### config.mk
export PLATFORM = asap7
export DESIGN_NAME = adxl362_reader
export DESIGN_NICKNAME = d
export VERILOG_FILES = /design/src/rtl/adxl362_reader.sv
export SDC_FILE = /design/constraint.sdc
export NUM_CORES = 1
export LEC_CHECK = 0
export ABC_AREA = 1
export BUFFER_PORTS_ARGS = -buffer_cell BUFx2_ASAP7_75t_R
export CORE_MARGIN = 2
export CORE_UTILIZATION = 55
export CORNER = BC
export CTS_CLUSTER_DIAMETER = 50
export DETAILED_ROUTE_END_ITERATION = 8
export GPL_TIMING_DRIVEN = 0
export PLACE_DENSITY = 0.77
export SYNTH_ARGS = -nofsm -noshare
export SYNTH_HDL_FRONTEND = slang
export SYNTH_SLANG_ARGS = --single-unit
### constraint.sdc
# times in ps, capacitances in fF
create_clock -name iclk -period 230 [get_ports iclk]
set_clock_uncertainty 10 [all_clocks]
set_input_delay 23 -clock iclk [delete_from_list [all_inputs] [get_ports iclk]]
set_output_delay 23 -clock iclk [all_outputs]
set_load 3 [all_outputs]
### src/rtl/adxl362_reader.sv
// ADXL362 SPI reader: powers up the sensor, writes FILTER_CTL and POWER_CTL, then reads axis bursts.
// Define ADXL362_TEMP_EN to extend the burst through TEMP_H and expose temp_raw.
module adxl362_reader #(
    parameter int unsigned CLK_DIV     = 2,
    parameter int unsigned NUM_AXES    = 3,
    parameter logic [1:0]  RANGE       = 2'b00,
    parameter int unsigned PWRUP_TICKS = 24000,
    parameter int unsigned IFG_TICKS   = 40000
) (
    input  logic                    iclk,
    input  logic                    rst_n,
    input  logic                    en,
    input  logic                    miso,
    output logic                    sclk,
    output logic                    mosi,
    output logic                    cs,
    output logic [16*NUM_AXES-1:0]  axis_data,
    output logic                    data_valid,
    output logic                    init_done,
    output logic                    busy
`ifdef ADXL362_TEMP_EN
    ,
    output logic [15:0]             temp_raw
`endif
);

`ifdef ADXL362_TEMP_EN
    localparam int unsigned NBYTES = 8;
`else
    localparam int unsigned NBYTES = 2 * NUM_AXES;
`endif
    localparam int unsigned SHW        = 8 * NBYTES;
    localparam logic [15:0] DIV_LAST   = 16'(CLK_DIV - 1);
    localparam logic [31:0] PWRUP_LAST = 32'(PWRUP_TICKS - 1);
    localparam logic [31:0] IFG_LAST   = 32'(IFG_TICKS - 1);
    localparam logic [31:0] GAP_LAST   = 32'(2 * CLK_DIV - 1);
    localparam logic [3:0]  LAST_BYTE  = 4'(NBYTES - 1);
    localparam logic [7:0]  CMD_WR     = 8'h0A;
    localparam logic [7:0]  CMD_RD     = 8'h0B;
    localparam logic [7:0]  FILT_VAL   = {RANGE, 6'b010011};

    if (NUM_AXES < 1 || NUM_AXES > 3) begin : g_axes_check
        $error("adxl362_reader: NUM_AXES must be in 1..3");
    end
    if (CLK_DIV < 1) begin : g_div_check
        $error("adxl362_reader: CLK_DIV must be >= 1");
    end
`ifdef ADXL362_TEMP_EN
    if (NUM_AXES != 3) begin : g_temp_check
        $error("adxl362_reader: ADXL362_TEMP_EN requires NUM_AXES == 3");
    end
`endif

    typedef enum logic [3:0] {
        PWRUP, WR_FILT, GAP, WR_PWR, INIT_END, IFG, RD_CMD, RD_ADDR, RD_DATA, RD_END
    } state_t;

    state_t             state;
    logic [31:0]        cnt;
    logic [15:0]        div_cnt;
    logic [2:0]         bit_cnt;
    logic [3:0]         byte_cnt;
    logic [7:0]         tx_sr;
    logic [SHW-1:0]     shadow;
    logic               commit_pend;

    logic               byte_last;
    logic [7:0]         next_byte;
    logic [16*NUM_AXES-1:0] axis_next;
`ifdef ADXL362_TEMP_EN
    logic [15:0]        temp_next;
`endif

    assign busy = ~cs;

    // Byte sequencing per transfer state: what follows the current byte, and whether it ends the frame.
    always_comb begin
        byte_last = 1'b0;
        next_byte = '0;
        case (state)
            WR_FILT: begin
                byte_last = (byte_cnt == 4'd2);
                next_byte = (byte_cnt == 4'd0) ? 8'h2C : FILT_VAL;
            end
            WR_PWR: begin
                byte_last = (byte_cnt == 4'd2);
                next_byte = (byte_cnt == 4'd0) ? 8'h2D : 8'h02;
            end
            RD_CMD:  next_byte = 8'h0E;
            RD_ADDR: next_byte = 8'h00;
            RD_DATA: byte_last = (byte_cnt == LAST_BYTE);
            default: ;
        endcase
    end

    // Shadow holds bytes in arrival order (first byte at the top); regroup into {H,L} words.
    always_comb begin
        axis_next = '0;
        for (int unsigned a = 0; a < NUM_AXES; a++) begin
            axis_next[16*a +: 16] = {shadow[SHW-1-8*(2*a+1) -: 8], shadow[SHW-1-8*(2*a) -: 8]};
        end
    end

`ifdef ADXL362_TEMP_EN
    assign temp_next = {shadow[7:0], shadow[15:8]};
`endif

    always_ff @(posedge iclk or negedge rst_n) begin
        if (!rst_n) begin
            state       <= PWRUP;
            cnt         <= '0;
            div_cnt     <= '0;
            bit_cnt     <= '0;
            byte_cnt    <= '0;
            tx_sr       <= '0;
            shadow      <= '0;
            commit_pend <= 1'b0;
            sclk        <= 1'b0;
            mosi        <= 1'b0;
            cs          <= 1'b1;
            axis_data   <= '0;
            data_valid  <= 1'b0;
            init_done   <= 1'b0;
`ifdef ADXL362_TEMP_EN
            temp_raw    <= '0;
`endif
        end else begin
            data_valid  <= commit_pend;
            commit_pend <= 1'b0;
            if (commit_pend) begin
                axis_data <= axis_next;
`ifdef ADXL362_TEMP_EN
                temp_raw  <= temp_next;
`endif
            end

            case (state)
                PWRUP: begin
                    if (cnt == PWRUP_LAST) begin
                        cnt      <= '0;
                        state    <= WR_FILT;
                        cs       <= 1'b0;
                        tx_sr    <= CMD_WR;
                        mosi     <= CMD_WR[7];
                        div_cnt  <= '0;
                        bit_cnt  <= '0;
                        byte_cnt <= '0;
                    end else begin
                        cnt <= cnt + 1'b1;
                    end
                end

                GAP: begin
                    if (cnt == GAP_LAST) begin
                        cnt      <= '0;
                        state    <= WR_PWR;
                        cs       <= 1'b0;
                        tx_sr    <= CMD_WR;
                        mosi     <= CMD_WR[7];
                        div_cnt  <= '0;
                        bit_cnt  <= '0;
                        byte_cnt <= '0;
                    end else begin
                        cnt <= cnt + 1'b1;
                    end
                end

                INIT_END: begin
                    init_done <= 1'b1;
                    cnt       <= '0;
                    state     <= IFG;
                end

                IFG: begin
                    if (cnt != IFG_LAST) begin
                        cnt <= cnt + 1'b1;
                    end else if (en) begin
                        state    <= RD_CMD;
                        cs       <= 1'b0;
                        tx_sr    <= CMD_RD;
                        mosi     <= CMD_RD[7];
                        div_cnt  <= '0;
                        bit_cnt  <= '0;
                        byte_cnt <= '0;
                    end
                end

                RD_END: begin
                    cs    <= 1'b1;
                    cnt   <= '0;
                    state <= IFG;
                end

                WR_FILT, WR_PWR, RD_CMD, RD_ADDR, RD_DATA: begin
                    if (div_cnt != DIV_LAST) begin
                        div_cnt <= div_cnt + 1'b1;
                    end else begin
                        div_cnt <= '0;
                        if (!sclk) begin
                            sclk <= 1'b1;
                            if (state == RD_DATA) begin
                                shadow <= {shadow[SHW-2:0], miso};
                                if (bit_cnt == 3'd7 && byte_last) begin
                                    commit_pend <= 1'b1;
                                end
                            end
                        end else begin
                            sclk <= 1'b0;
                            if (bit_cnt != 3'd7) begin
                                bit_cnt <= bit_cnt + 1'b1;
                                tx_sr   <= {tx_sr[6:0], 1'b0};
                                mosi    <= tx_sr[6];
                            end else begin
                                bit_cnt <= '0;
                                if (byte_last) begin
                                    mosi <= 1'b0;
                                    case (state)
                                        WR_FILT: begin
                                            cs    <= 1'b1;
                                            cnt   <= '0;
                                            state <= GAP;
                                        end
                                        WR_PWR: begin
                                            cs    <= 1'b1;
                                            state <= INIT_END;
                                        end
                                        default: state <= RD_END;
                                    endcase
                                end else begin
                                    tx_sr <= next_byte;
                                    mosi  <= next_byte[7];
                                    case (state)
                                        RD_CMD:  state <= RD_ADDR;
                                        RD_ADDR: begin
                                            state    <= RD_DATA;
                                            byte_cnt <= '0;
                                        end
                                        default: byte_cnt <= byte_cnt + 1'b1;
                                    endcase
                                end
                            end
                        end
                    end
                end

                default: state <= PWRUP;
            endcase
        end
    end

endmodule
==> impl_results.md, run 1 <==
- Grt total ovfl: 0
- Fillers: around 1.3k
- Share of the synthesized area in the top cell type: 0.434
- Lkg Pwr: around 110 nW
- Delay-heaviest family, CP: simple AND/OR/NAND/NOR gates
- Simple-Gate Fraction of Synth Area: 0.287
- Sw Share: 0.323
- Final-report hold violation count: 0
- CP most frequent cell: NOR2x2
- Ys Warns: 1
- Flops & latches, synth: approximately 170
- Failing checks: setup timing
- DR vias: 9962
- Final Cycle Share: 1.10
- CTS tree: done
- DRC violations left: 0
- Required @ worst endpoint: ~270 ps
- # Max-Cap Violations: 0
- RSZ-0062 raised after global routing: yes
- Fin crit period: between 200 and 300 ps
- Die height: just over 20 µm
- NetSw: ~0.00053 W
- Post-Synthesis Cells: about 1.1k
- Count leader, synth: INVx1
- Comb pwr share: 0.035
- Max Slew Vio Count: 0
- Fmax achieved: 3950 MHz
- Unique masters post-synth: 38
- Total track usage: 0.0791
- TritonCTS buffer count: 17
- Dominant cell type by area after synthesis: DFFASRHQNx1
- Hold Crit Class: in2async
- Ranking of synthesized cells by area: DFFASRHQNx1, NOR2x1, NAND2x1
- Share of the yosys chip area belonging to registers: 0.434
- Synth Flop Type: DFFASRHQNx1
- WP buf/inv: 4
- Pre-antenna DRT Iters: 4
- Setup violators final: 105
- # nets final: approximately 1.4k
- PwrDens: 9070 nW/µm²
- CTS Root Cell: BUFx4
- Routed wire per std cell: between 1.5 and 2 µm
- Core area: roughly 260 µm²
- H-tree depth: 4
- Status: finished with violations
- Slowest stage delay, CP: 54 ps
- Gr busiest metal: M2
- Cell Int Power: 0.00111 W
- Pin count of the biggest net entering global routing: around 70
- Syn_area_per_cell: 0.134 µm²
- Dpl hpwl: 1900 µm
- Seq pwr share: 0.380
- Adder-cell share of the synthesized area: 0
- Worst-path clk slew: 15 ps
- M4 usage: 0.0131
- Routed wl M4: roughly 210 µm
- Storage cell area: 63.7 µm²
- GPL Wtd Cong: roughly 0.55
- Compound-Gate Fraction of Synth Area: 0.151
- Slew @ Worst Pin: 239 ps
- Clock network fraction of design power: 0.584
- M3 Wirelength: around 1400 µm
- Fraction of layout cells with a size suffix above 1: 0.254
- DRT M2 WL: roughly 1000 µm
- Commonest cells post-synth: INVx1, NOR2x1, DFFASRHQNx1
- Detailed Route WL: 2690 µm
- Initial Util: 0.566
- Post-route ant nets: 0
- Clk buf depth: 2
- # IOs: just under 60
- CP Data Arrival Time: approximately 300 ps
- GR Util M3: 0.165
- Post-DR vias/cell: 6.38
- Max_slew headroom: 0.252
- Crit Path Class: reg2reg
- Count of input and output buffers: 57
- ANT cells: 0
- Xor/xnor share of the synthesized area: 0.0405
- Largest family of logic cells by synthesized area: simple AND/OR/NAND/NOR gates
- M2 Use GR: 0.194
- Die extent in x: between 20 and 25 µm
- Row count: ~60
- Area growth from synthesis to layout: 23.1%
- Final setup margin: -23.2 ps
- DIE AREA: 413 µm²
- DRT iter0 DRCs: 246
- Area of the multi-input gates: about 72 µm²
- Ys async rst share: 1.00
- Worst ir drop on vdd: around 5.6 mV
- CTS Sinks: between 150 and 200
- Global-route wire length before repair: ~4400 µm
- Setup crit start kind: flip-flop
- CP max-delay cell: DFFASRHQNx1
- Via count of the first global-routing pass: roughly 9k
- Pre-CTS WS: -55.6 ps
- Critical Path, Cell by Cell: INVx2, NOR2x2, NAND2x2, NAND2x2, NOR2x2, BUFx3, AOI21x1, NAND2x1, NOR2x2, INVx3, BUFx6f, AO22x2
- Mapped Area: 147 µm²
- Setup crit end kind: flip-flop
- Worst-skew pair later-pin latency: ~66 ps
- Crit-path max FO: 5
- Setup TNS: -1617 ps
==> cell type report <==
cell class                      instances  area share
Clock inverter                         13      0.0136
Clock buffer                           18      0.0196
Sequential cell                       168       0.353
Inverter                              188      0.0476
Timing Repair Buffer                  150      0.0752
Buffer                                 48      0.0294
Tie cell                              168      0.0407
Multi-Input combinational cell        690       0.402
Tap cell                              118      0.0191
==> power groups by stage <==
stage,Combinational [W],Clock [W],Sequential [W]
2_1_floorplan,0.0000255,0,0.000639
5_1_grt,0.0000630,0.00100,0.000622
3_3_place_gp,0.0000479,0,0.000640
6_report,0.0000577,0.000956,0.000623
4_1_cts,0.0000569,0.000962,0.000623
3_5_place_dp,0.0000532,0,0.000639
==> path summary, 6_finish.rpt <==
| path | start | end | slack [ps] | cells after the start |
|---|---|---|---|---|
| worst min register to register | init_done | init_done | 28 | 1 |
| max in group asynchronous | rst_n | cnt[6] | 98 | 6 |
| worst max register to register | state[2] | div_cnt[9] | -23 | 12 |
| worst max-delay path | state[2] | div_cnt[9] | -23 | 12 |
| min in group iclk | miso | shadow[0] | 10 | 6 |
| worst min-delay path | rst_n | cs | 7 | 6 |
==> repair_timing <==
item / in CTS / in global routing
pin swaps: 37 / 12
setup buffers: 66 / 8
resized for setup: 54 / 40
hold endpoints to repair: 72 / 0
gates cloned: 3 / 4
endpoints found under the setup margin: 117 / 117
hold buffers: 10 / 0
==> layout by cell type (no fill, tap or decap), types with 5 or more instances in the layout <==
master,count
AND2x2,13
AND2x4,6
AND3x1,26
AND4x1,7
AO21x1,120
AO22x2,9
AOI21x1,20
BUFx10,16
BUFx12f,5
BUFx2,86
BUFx3,78
BUFx6f,24
DFFASRHQNx1,168
INVx1,173
INVx2,10
NAND2x1,126
NAND2x2,15
NAND3x1,17
NOR2x1,170
NOR2x2,19
NOR3x1,13
OA21x2,7
OAI21x1,56
OR4x1,6
TIEHIx1,168
XOR2x2,36
==> through the flow <==
| stage | area, µm² | hold WS [ps] | power, W | utilization | instances |
|---|---|---|---|---|---|
| global placement | 162 | 27.4 | 0.000688 | 0.627 | 1437 |
| CTS | 178 | 7.07 | 0.00164 | 0.686 | 1549 |
| floorplan | 155 | -12.8 | 0.000664 | - | 1262 |
| detailed placement | 163 | 27.9 | 0.000692 | 0.629 | 1439 |
| global route | 180 | 7.16 | 0.00168 | 0.697 | 1561 |
| finish | 180 | 7.27 | 0.00164 | 0.697 | 1561 |
==> layer usage <==
layer	vias up	part of all wire
M7	-	0
M6	0	0
M5	0	0.012
M4	37	0.078
M3	463	0.52
M2	5567	0.39
M1	3895	-
==> state kept, by name (all words and copies together), names as in the netlist <==
name and count:
data_valid 1, commit_pend 1, bit_cnt 3, axis_data 48, sclk 1, init_done 1, tx_sr 7, state 4
byte_cnt 4, cnt 32, cs 1, div_cnt 16, shadow 48, mosi 1
==> kinds of logic (layout without fill, tap and decap cells) <==
family                    after synthesis  after routing
AOI/OAI and AO/OA                     219            219
DFF                                   168            168
other                                   1            168
and+or+nand+nor                       434            434
buffers and inverters                 236            417
xor gates and xnor gates               37             37
==> tightest hold or removal path: stages <==
cell and delay [ps]:
BUFx2 10, BUFx2 11, BUFx2 11, BUFx2 12, BUFx4 16, BUFx2 18
Power figures use the tool's default switching activity.
==> inputs of run 2 (changes only) <==
REMOVE_ABC_BUFFERS = 1   (was unset)
==> run 2 against run 1 <==
Net effect:
- power rose by 5.1%
- fmax fell by 1.8%
- sequential share of layout area fell by 1.3 points
- critical path depth did not move
- critical endpoint is now cnt[8]
- the run still ends with setup timing unresolved
- global-route usage rose by 0.41 points
- largest cell class unchanged
- wire length rose by 9.7%
- final area rose by 3.9%
==> impl_results.md, run 2 (synthesized netlist as in run 1, its figures left out) <==
- Status: finished with violations
- Failing checks: setup timing
- Worst-skew pair later-pin latency: 65 ps (about the same)
- CTS tree: done
- Regs by FF count: axis_data (48), shadow (48), cnt (32)
- GPL Wtd Cong: 0.545 (-0.89%)
- Final Cycle Share: 1.12 (+0.0205)
- Fraction of layout cells with a size suffix above 1: 0.286 (+0.0328)
- Power after layout: 0.00172 W (+5.1%)
- Post-DR vias/cell: 6.58 (+3.2%)
- Hold Crit Class: in2reg
- Die extent in x: 20.3 µm (unchanged)
- Setup crit start kind: flip-flop
- CTS Sinks: 168 (unchanged)
- Fillers: 1199 (-11%)
- FF-to-FF Start: state[3]
- # nets final: 1447 (+0.84%)
- Max Slew Vio Count: 0 (unchanged)
- Area growth from synthesis to layout: 27.9%
- Required @ worst endpoint: 269 ps (about the same)
- Crit Path Class: reg2reg
- PwrDens: 9180 nW/µm² (+1.2%)
- Crit-path max FO: 7 (+2)
- Worst ir drop on vdd: 6.67 mV (+18%)
- DIE AREA: 413 µm² (unchanged)
- CP endpoint: cnt[8]
- Pre-CTS WS: -135 ps (-79.3 ps)
- Most frequent cells in the layout: INVx1, DFFASRHQNx1, TIEHIx1
- CP most frequent cell: NOR2x2
- Global-route wire length before repair: 4600 µm (+4.4%)
- Max_slew headroom: 0.548 (+0.297)
- DR vias: 10.4k (+4.0%)
- Pre-antenna DRT Iters: 4 (unchanged)
- Total track usage: 0.0832 (+0.00413)
- Via count of the first global-routing pass: 9528 (+3.7%)
- Routed wire per std cell: 1.87 µm (+8.8%)
- Fin cells: 1574 (+0.83%)
- Post-DP Area: 160 µm² (-1.9%)
- # IOs: 58 (unchanged)
- Pin count of the biggest net entering global routing: 74 (+4.2%)
- Worst-path clk slew: 16 ps (about the same)
- Final setup margin: -27.9 ps (-4.71 ps)
- Commonest non-fill, non-tap cell in the layout: INVx1
- CP Data Arrival Time: 297 ps (+6 ps)
- H-tree depth: 4 (unchanged)
- Count of input and output buffers: 57 (unchanged)
- Core area: 259 µm² (unchanged)
- Setup crit end kind: flip-flop
- Hold Startpoint: miso
- Slew @ Worst Pin: 144 ps (-95.0 ps)
- ANT cells: 0 (unchanged)
- Crit path from: state[3]
- Detailed Route WL: 2950 µm (+9.7%)
- Row count: 59 (unchanged)
- DRC violations left: 0 (unchanged)
- Grt total ovfl: 0 (unchanged)
- Slowest stage delay, CP: 52 ps (-2 ps)
- Clk buf depth: 2 (unchanged)
- CTS Root Cell: BUFx4
- Finished Cell Area: 187 µm² (+3.9%)
- DRT iter0 DRCs: 223 (-9.3%)
- Fmax achieved: 3880 MHz (-1.8%)
- Fin crit period: 258 ps (+4.71 ps)
- Setup violators final: 114 (+8.6%)
- Lkg Pwr: 116 nW (+7.7%)
- Die height: 20.3 µm (unchanged)
- Setup TNS: -1761 ps (-144 ps)
- Post-route ant nets: 0 (unchanged)
- Critical Path, Cell by Cell: BUFx3, NOR2x2, NAND2x2, NAND2x2, NOR2x2, NOR2x2, INVx4, NAND2x2, NOR2x2, NAND3x2, BUFx6f, AO21x2
- Dpl hpwl: 1750 µm (-7.7%)
- CP max-delay cell: DFFASRHQNx1
- Final-report hold violation count: 0 (unchanged)
- TritonCTS buffer count: 17 (unchanged)
- Initial Util: 0.566 (unchanged)
- R2R Setup Slk: -28 ps (-5 ps)
- Worst r2r dst: cnt[8]
- Placed cells: 1398 (-2.8%)
- R2r worst-path depth: 12 (unchanged)
- # Max-Cap Violations: 0 (unchanged)
- RSZ-0062 raised after global routing: yes
[run 2: what timing repair did]
| item | CTS | global route |
|---|---|---|
| endpoints found under the hold margin | 96 | 0 |
| hold buffers | 9 | 0 |
| setup buffers | 98 | 23 |
| pin swaps | 59 | 23 |
| gates cloned | 7 | 10 |
| setup endpoints to repair | 118 | 120 |
| gates resized for setup | 68 | 72 |
[run 2: how the worst min path moves through the flow]
stage / endpoint / slack (ps) / depth (start not counted)
after floorplan: cs / -13 / 0
after detailed placement: axis_data[15] / 24 / 1
final: shadow[0] / 9 / 6
after CTS: shadow[0] / 5 / 6
after global routing: shadow[0] / 6 / 6
after global placement: init_done / 27 / 1
[run 2: final cells by class]
type                            count  area, µm²  share of cell area
Timing Repair inverter              2      0.160            0.000856
Sequential cell                   168       63.7               0.340
Inverter                          188       8.60              0.0459
Timing Repair Buffer              204       21.4               0.114
Clock buffer                       18       3.60              0.0192
Tie cell                          168       7.35              0.0392
Clock inverter                     14       3.51              0.0187
Multi-Input combinational cell    694       75.7               0.404
Tap cell                          118       3.44              0.0184
[run 2: worst max-delay path, delay by kind of cell, from the launching register on]
family	cells	cell delay, ps
compound gates	1	15
buf+inv	3	49
flops	1	52
simple gates	8	111
[run 2: metal layers]
layer  vias to the layer above  wire [µm]  track usage  share of wire
M7                           -          0            0              0
M6                           0          0            0              0
M5                           0         61       0.0155          0.021
M4                          69        240       0.0129          0.081
M3                         537       1590        0.185           0.54
M2                        5832       1050        0.189           0.36
M1                        3924          -            -              -
[run 2: metrics by stage]
| step | hold slack, ps | util |
|---|---|---|
| global placement | 27.2 | 0.607 |
| CTS | 5.02 | 0.698 |
| global route | 5.57 | 0.724 |
| detailed placement | 24.1 | 0.617 |
| finish | 8.84 | 0.724 |
| floorplan | -12.8 | - |
[run 2: where the power goes]
part / leakage (nW) / total (W) / internal (W) / switching [W]
sequential: 17.1 / 0.000621 / 0.000621 / 0
clock: 5.05 / 0.00104 / 0.000506 / 0.000535
combinational: 93.5 / 0.0000584 / 0.00000795 / 0.0000504
total: 116 / 0.00172 / 0.00114 / 0.000585
==> inputs of run 3 (changes only) <==
CORE_ASPECT_RATIO = 1.4   (was unset)
==> run 3 against run 2 <==
Net effect:
- the run still ends with setup timing unresolved
- power decreased by 3.9%
- via count up 0.21%
- fmax shrank 3.4%
- global-route usage up 0.25 points
- highest routed layer unchanged
==> impl_results.md, run 3 (synthesized netlist as in run 1, its figures left out) <==
- Setup crit start kind: flip-flop
- Row count: 70 (+19%)
- Storage cell area: 63.7 µm² (unchanged)
- Worst ir drop on vdd: 6.13 mV (-8.1%)
- Count of input and output buffers: 57 (unchanged)
- Detailed Route WL: 2990 µm (+1.5%)
- Regs by FF count: axis_data (48), shadow (48), cnt (32)
- Final Cycle Share: 1.16 (+0.0396)
- Die height: 23.3 µm (+15%)
- Worst-path clk slew: 12 ps (-3 ps)
- Pre-CTS WS: -132 ps (+3.18 ps)
- Area of the multi-input gates: 74.0 µm² (-2.2%)
- Commonest non-fill, non-tap cell in the layout: INVx1
- DRC violations left: 0 (unchanged)
- CP max-delay cell: DFFASRHQNx1
- Post-route ant nets: 0 (unchanged)
- Fillers: 1188 (-0.92%)
- H-tree depth: 4 (unchanged)
- Post-DR vias/cell: 6.44 (-2.2%)
- # IOs: 58 (unchanged)
- Fmax achieved: 3750 MHz (-3.4%)
- # Max-Cap Violations: 0 (unchanged)
- Via count of the first global-routing pass: 9814 (+3.0%)
- TritonCTS buffer count: 17 (unchanged)
- RSZ-0062 raised after global routing: yes
- Worst path depth: 12 (unchanged)
- Total track usage: 0.0857 (+0.00250)
- Core area: 259 µm² (+0.12%)
- Most frequent cells in the layout: INVx1, DFFASRHQNx1, TIEHIx1
- Slew @ Worst Pin: 165 ps (+20.2 ps)
- FF-to-FF Start: state[3]
- Crit Path Class: reg2reg
- Setup crit end kind: flip-flop
- Initial Util: 0.565 (-0.000668)
- Critical Path, Cell by Cell: BUFx3, AND2x4, NAND2x2, NAND2x2, NOR2x2, BUFx6f, NOR2x1, NOR2x2, NAND3x2, BUFx6f, INVx6, OAI21x1
- M3 Wirelength: 1700 µm (+6.6%)
- # nets final: 1463 (+1.1%)
- DRT iter0 DRCs: 204 (-8.5%)
- Cell Int Power: 0.00112 W (-0.96%)
- CP Data Arrival Time: 306 ps (+9 ps)
- Required @ worst endpoint: 269 ps (about the same)
- Status: finished with violations
- Area growth from synthesis to layout: 27.4%
- Hold Crit Class: in2async
- Fraction of layout cells with a size suffix above 1: 0.274 (-0.0126)
- WP buf/inv: 4 (+1)
- Hold WS: 2.76 ps (-6.09 ps)
- ANT cells: 0 (unchanged)
- Global-route wire length before repair: 4740 µm (+2.9%)
- Routed wire per std cell: 1.86 µm (-0.87%)
- R2r worst-path depth: 12 (unchanged)
- Pin count of the biggest net entering global routing: 75 (+1.4%)
- Worst-skew pair later-pin latency: 66 ps (about the same)
- Comb pwr share: 0.035 (about the same)
- R2R Setup Slk: -37 ps (-9 ps)
- PwrDens: 8850 nW/µm² (-3.6%)
- Fin crit period: 267 ps (+9.11 ps)
- DRT M2 WL: 970 µm (-7.7%)
- Failing checks: setup timing
- Sw Share: 0.320 (-0.0205)
- Clk buf depth: 2 (unchanged)
- Clock network fraction of design power: 0.588 (-0.017)
- Worst r2r dst: cnt[21]
- Slowest stage delay, CP: 52 ps (about the same)
- Final-report hold violation count: 0 (unchanged)
- Max_slew headroom: 0.485 (-0.0632)
- NetSw: 0.000528 W (-9.7%)
- Die extent in x: 17.8 µm (-12%)
- Max Slew Vio Count: 0 (unchanged)
- Routed wl M4: 249 µm (+3.8%)
- Pre-antenna DRT Iters: 4 (unchanged)
- GPL Wtd Cong: 0.561 (+2.9%)
- Crit-path max FO: 8 (+1)
- Seq pwr share: 0.377 (+0.016)
- CTS Sinks: 168 (unchanged)
- Delay-heaviest family, CP: simple AND/OR/NAND/NOR gates
- Setup violators final: 98 (-14%)
- Dpl hpwl: 1770 µm (+1.2%)
- CTS Root Cell: BUFx4
- Lkg Pwr: 116 nW (about the same)
- DR vias: 10.4k (+0.21%)
- DIE AREA: 415 µm² (+0.44%)
- CTS tree: done
- Grt total ovfl: 0 (unchanged)
- Final setup margin: -37.0 ps (-9.11 ps)
-- run 3: cell count changes in the layout (fill, tap and decap cells not counted), moves of 4 or more --
cell       previous run  this run
NOR2x2               50        22
NOR2x1              140       167
BUFx3                96       108
BUFx6f               23        34
BUFx12f              12         6
CKINVDCx8             5         0
INVx5                 5         1
-- run 3: final cells by class --
| class | instances | area share |
|---|---|---|
| clock inverter | 12 | 0.0136 |
| tie | 168 | 0.0394 |
| timing repair buffer | 220 | 0.120 |
| inverter | 188 | 0.0462 |
| multi-input combinational | 694 | 0.397 |
| clock buffer | 20 | 0.0201 |
| sequential | 168 | 0.341 |
| tap | 140 | 0.0219 |
| timing repair inverter | 2 | 0.00102 |
-- run 3: worst max-delay path by stage --
stage                     startpoint    endpoint  slack [ps]
final                       state[3]     cnt[21]         -37
after global routing        state[3]     cnt[21]         -45
after CTS                   state[3]     cnt[14]         -30
after detailed placement    state[1]     cnt[25]        -132
after global placement      state[2]  shadow[13]        -253
after floorplan             state[2]   shadow[0]        -193
-- run 3: metrics by stage --
stage	instances	setup TNS, ps	cell area [µm²]	total power [W]	utilization
after floorplan	1214	-18473	150	0.000664	-
final	1612	-2367	187	0.00165	0.720
after global routing	1612	-2985	187	0.00170	0.720
after detailed placement	1421	-8827	161	0.000692	0.619
after global placement	1411	-28981	158	0.000688	0.609
after CTS	1584	-1334	182	0.00166	0.701
-- run 3: routing by layer --
layer | part of all wire | GRT usage | vias to the layer above
M7 | 0 | 0 | -
M6 | 0 | 0 | 0
M5 | 0.025 | 0.0182 | 0
M4 | 0.083 | 0.0222 | 59
M3 | 0.57 | 0.205 | 551
M2 | 0.32 | 0.166 | 5817
M1 | - | - | 3957
-- run 3: worst min-delay path: stages --
cell	delay, ps
BUFx2	10
BUFx2	11
BUFx2	11
BUFx4	18
BUFx16f	17
-- run 3: power groups by stage --
stage / Sequential, W / Clock [W] / Combinational, W
global route: 0.000622 / 0.00101 / 0.0000625
detailed placement: 0.000639 / 0 / 0.0000534
CTS: 0.000623 / 0.000979 / 0.0000563
floorplan: 0.000639 / 0 / 0.0000254
global placement: 0.000640 / 0 / 0.0000481
finish: 0.000622 / 0.000972 / 0.0000578
-- run 3: what timing repair did --
action,4_1_cts,5_1_grt
cloned,8,10
pin swaps,65,34
setup buffers,116,20
endpoints found under the setup margin,124,110
hold endpoints to repair,44,0
gates resized for setup,70,46
hold buffers,8,0
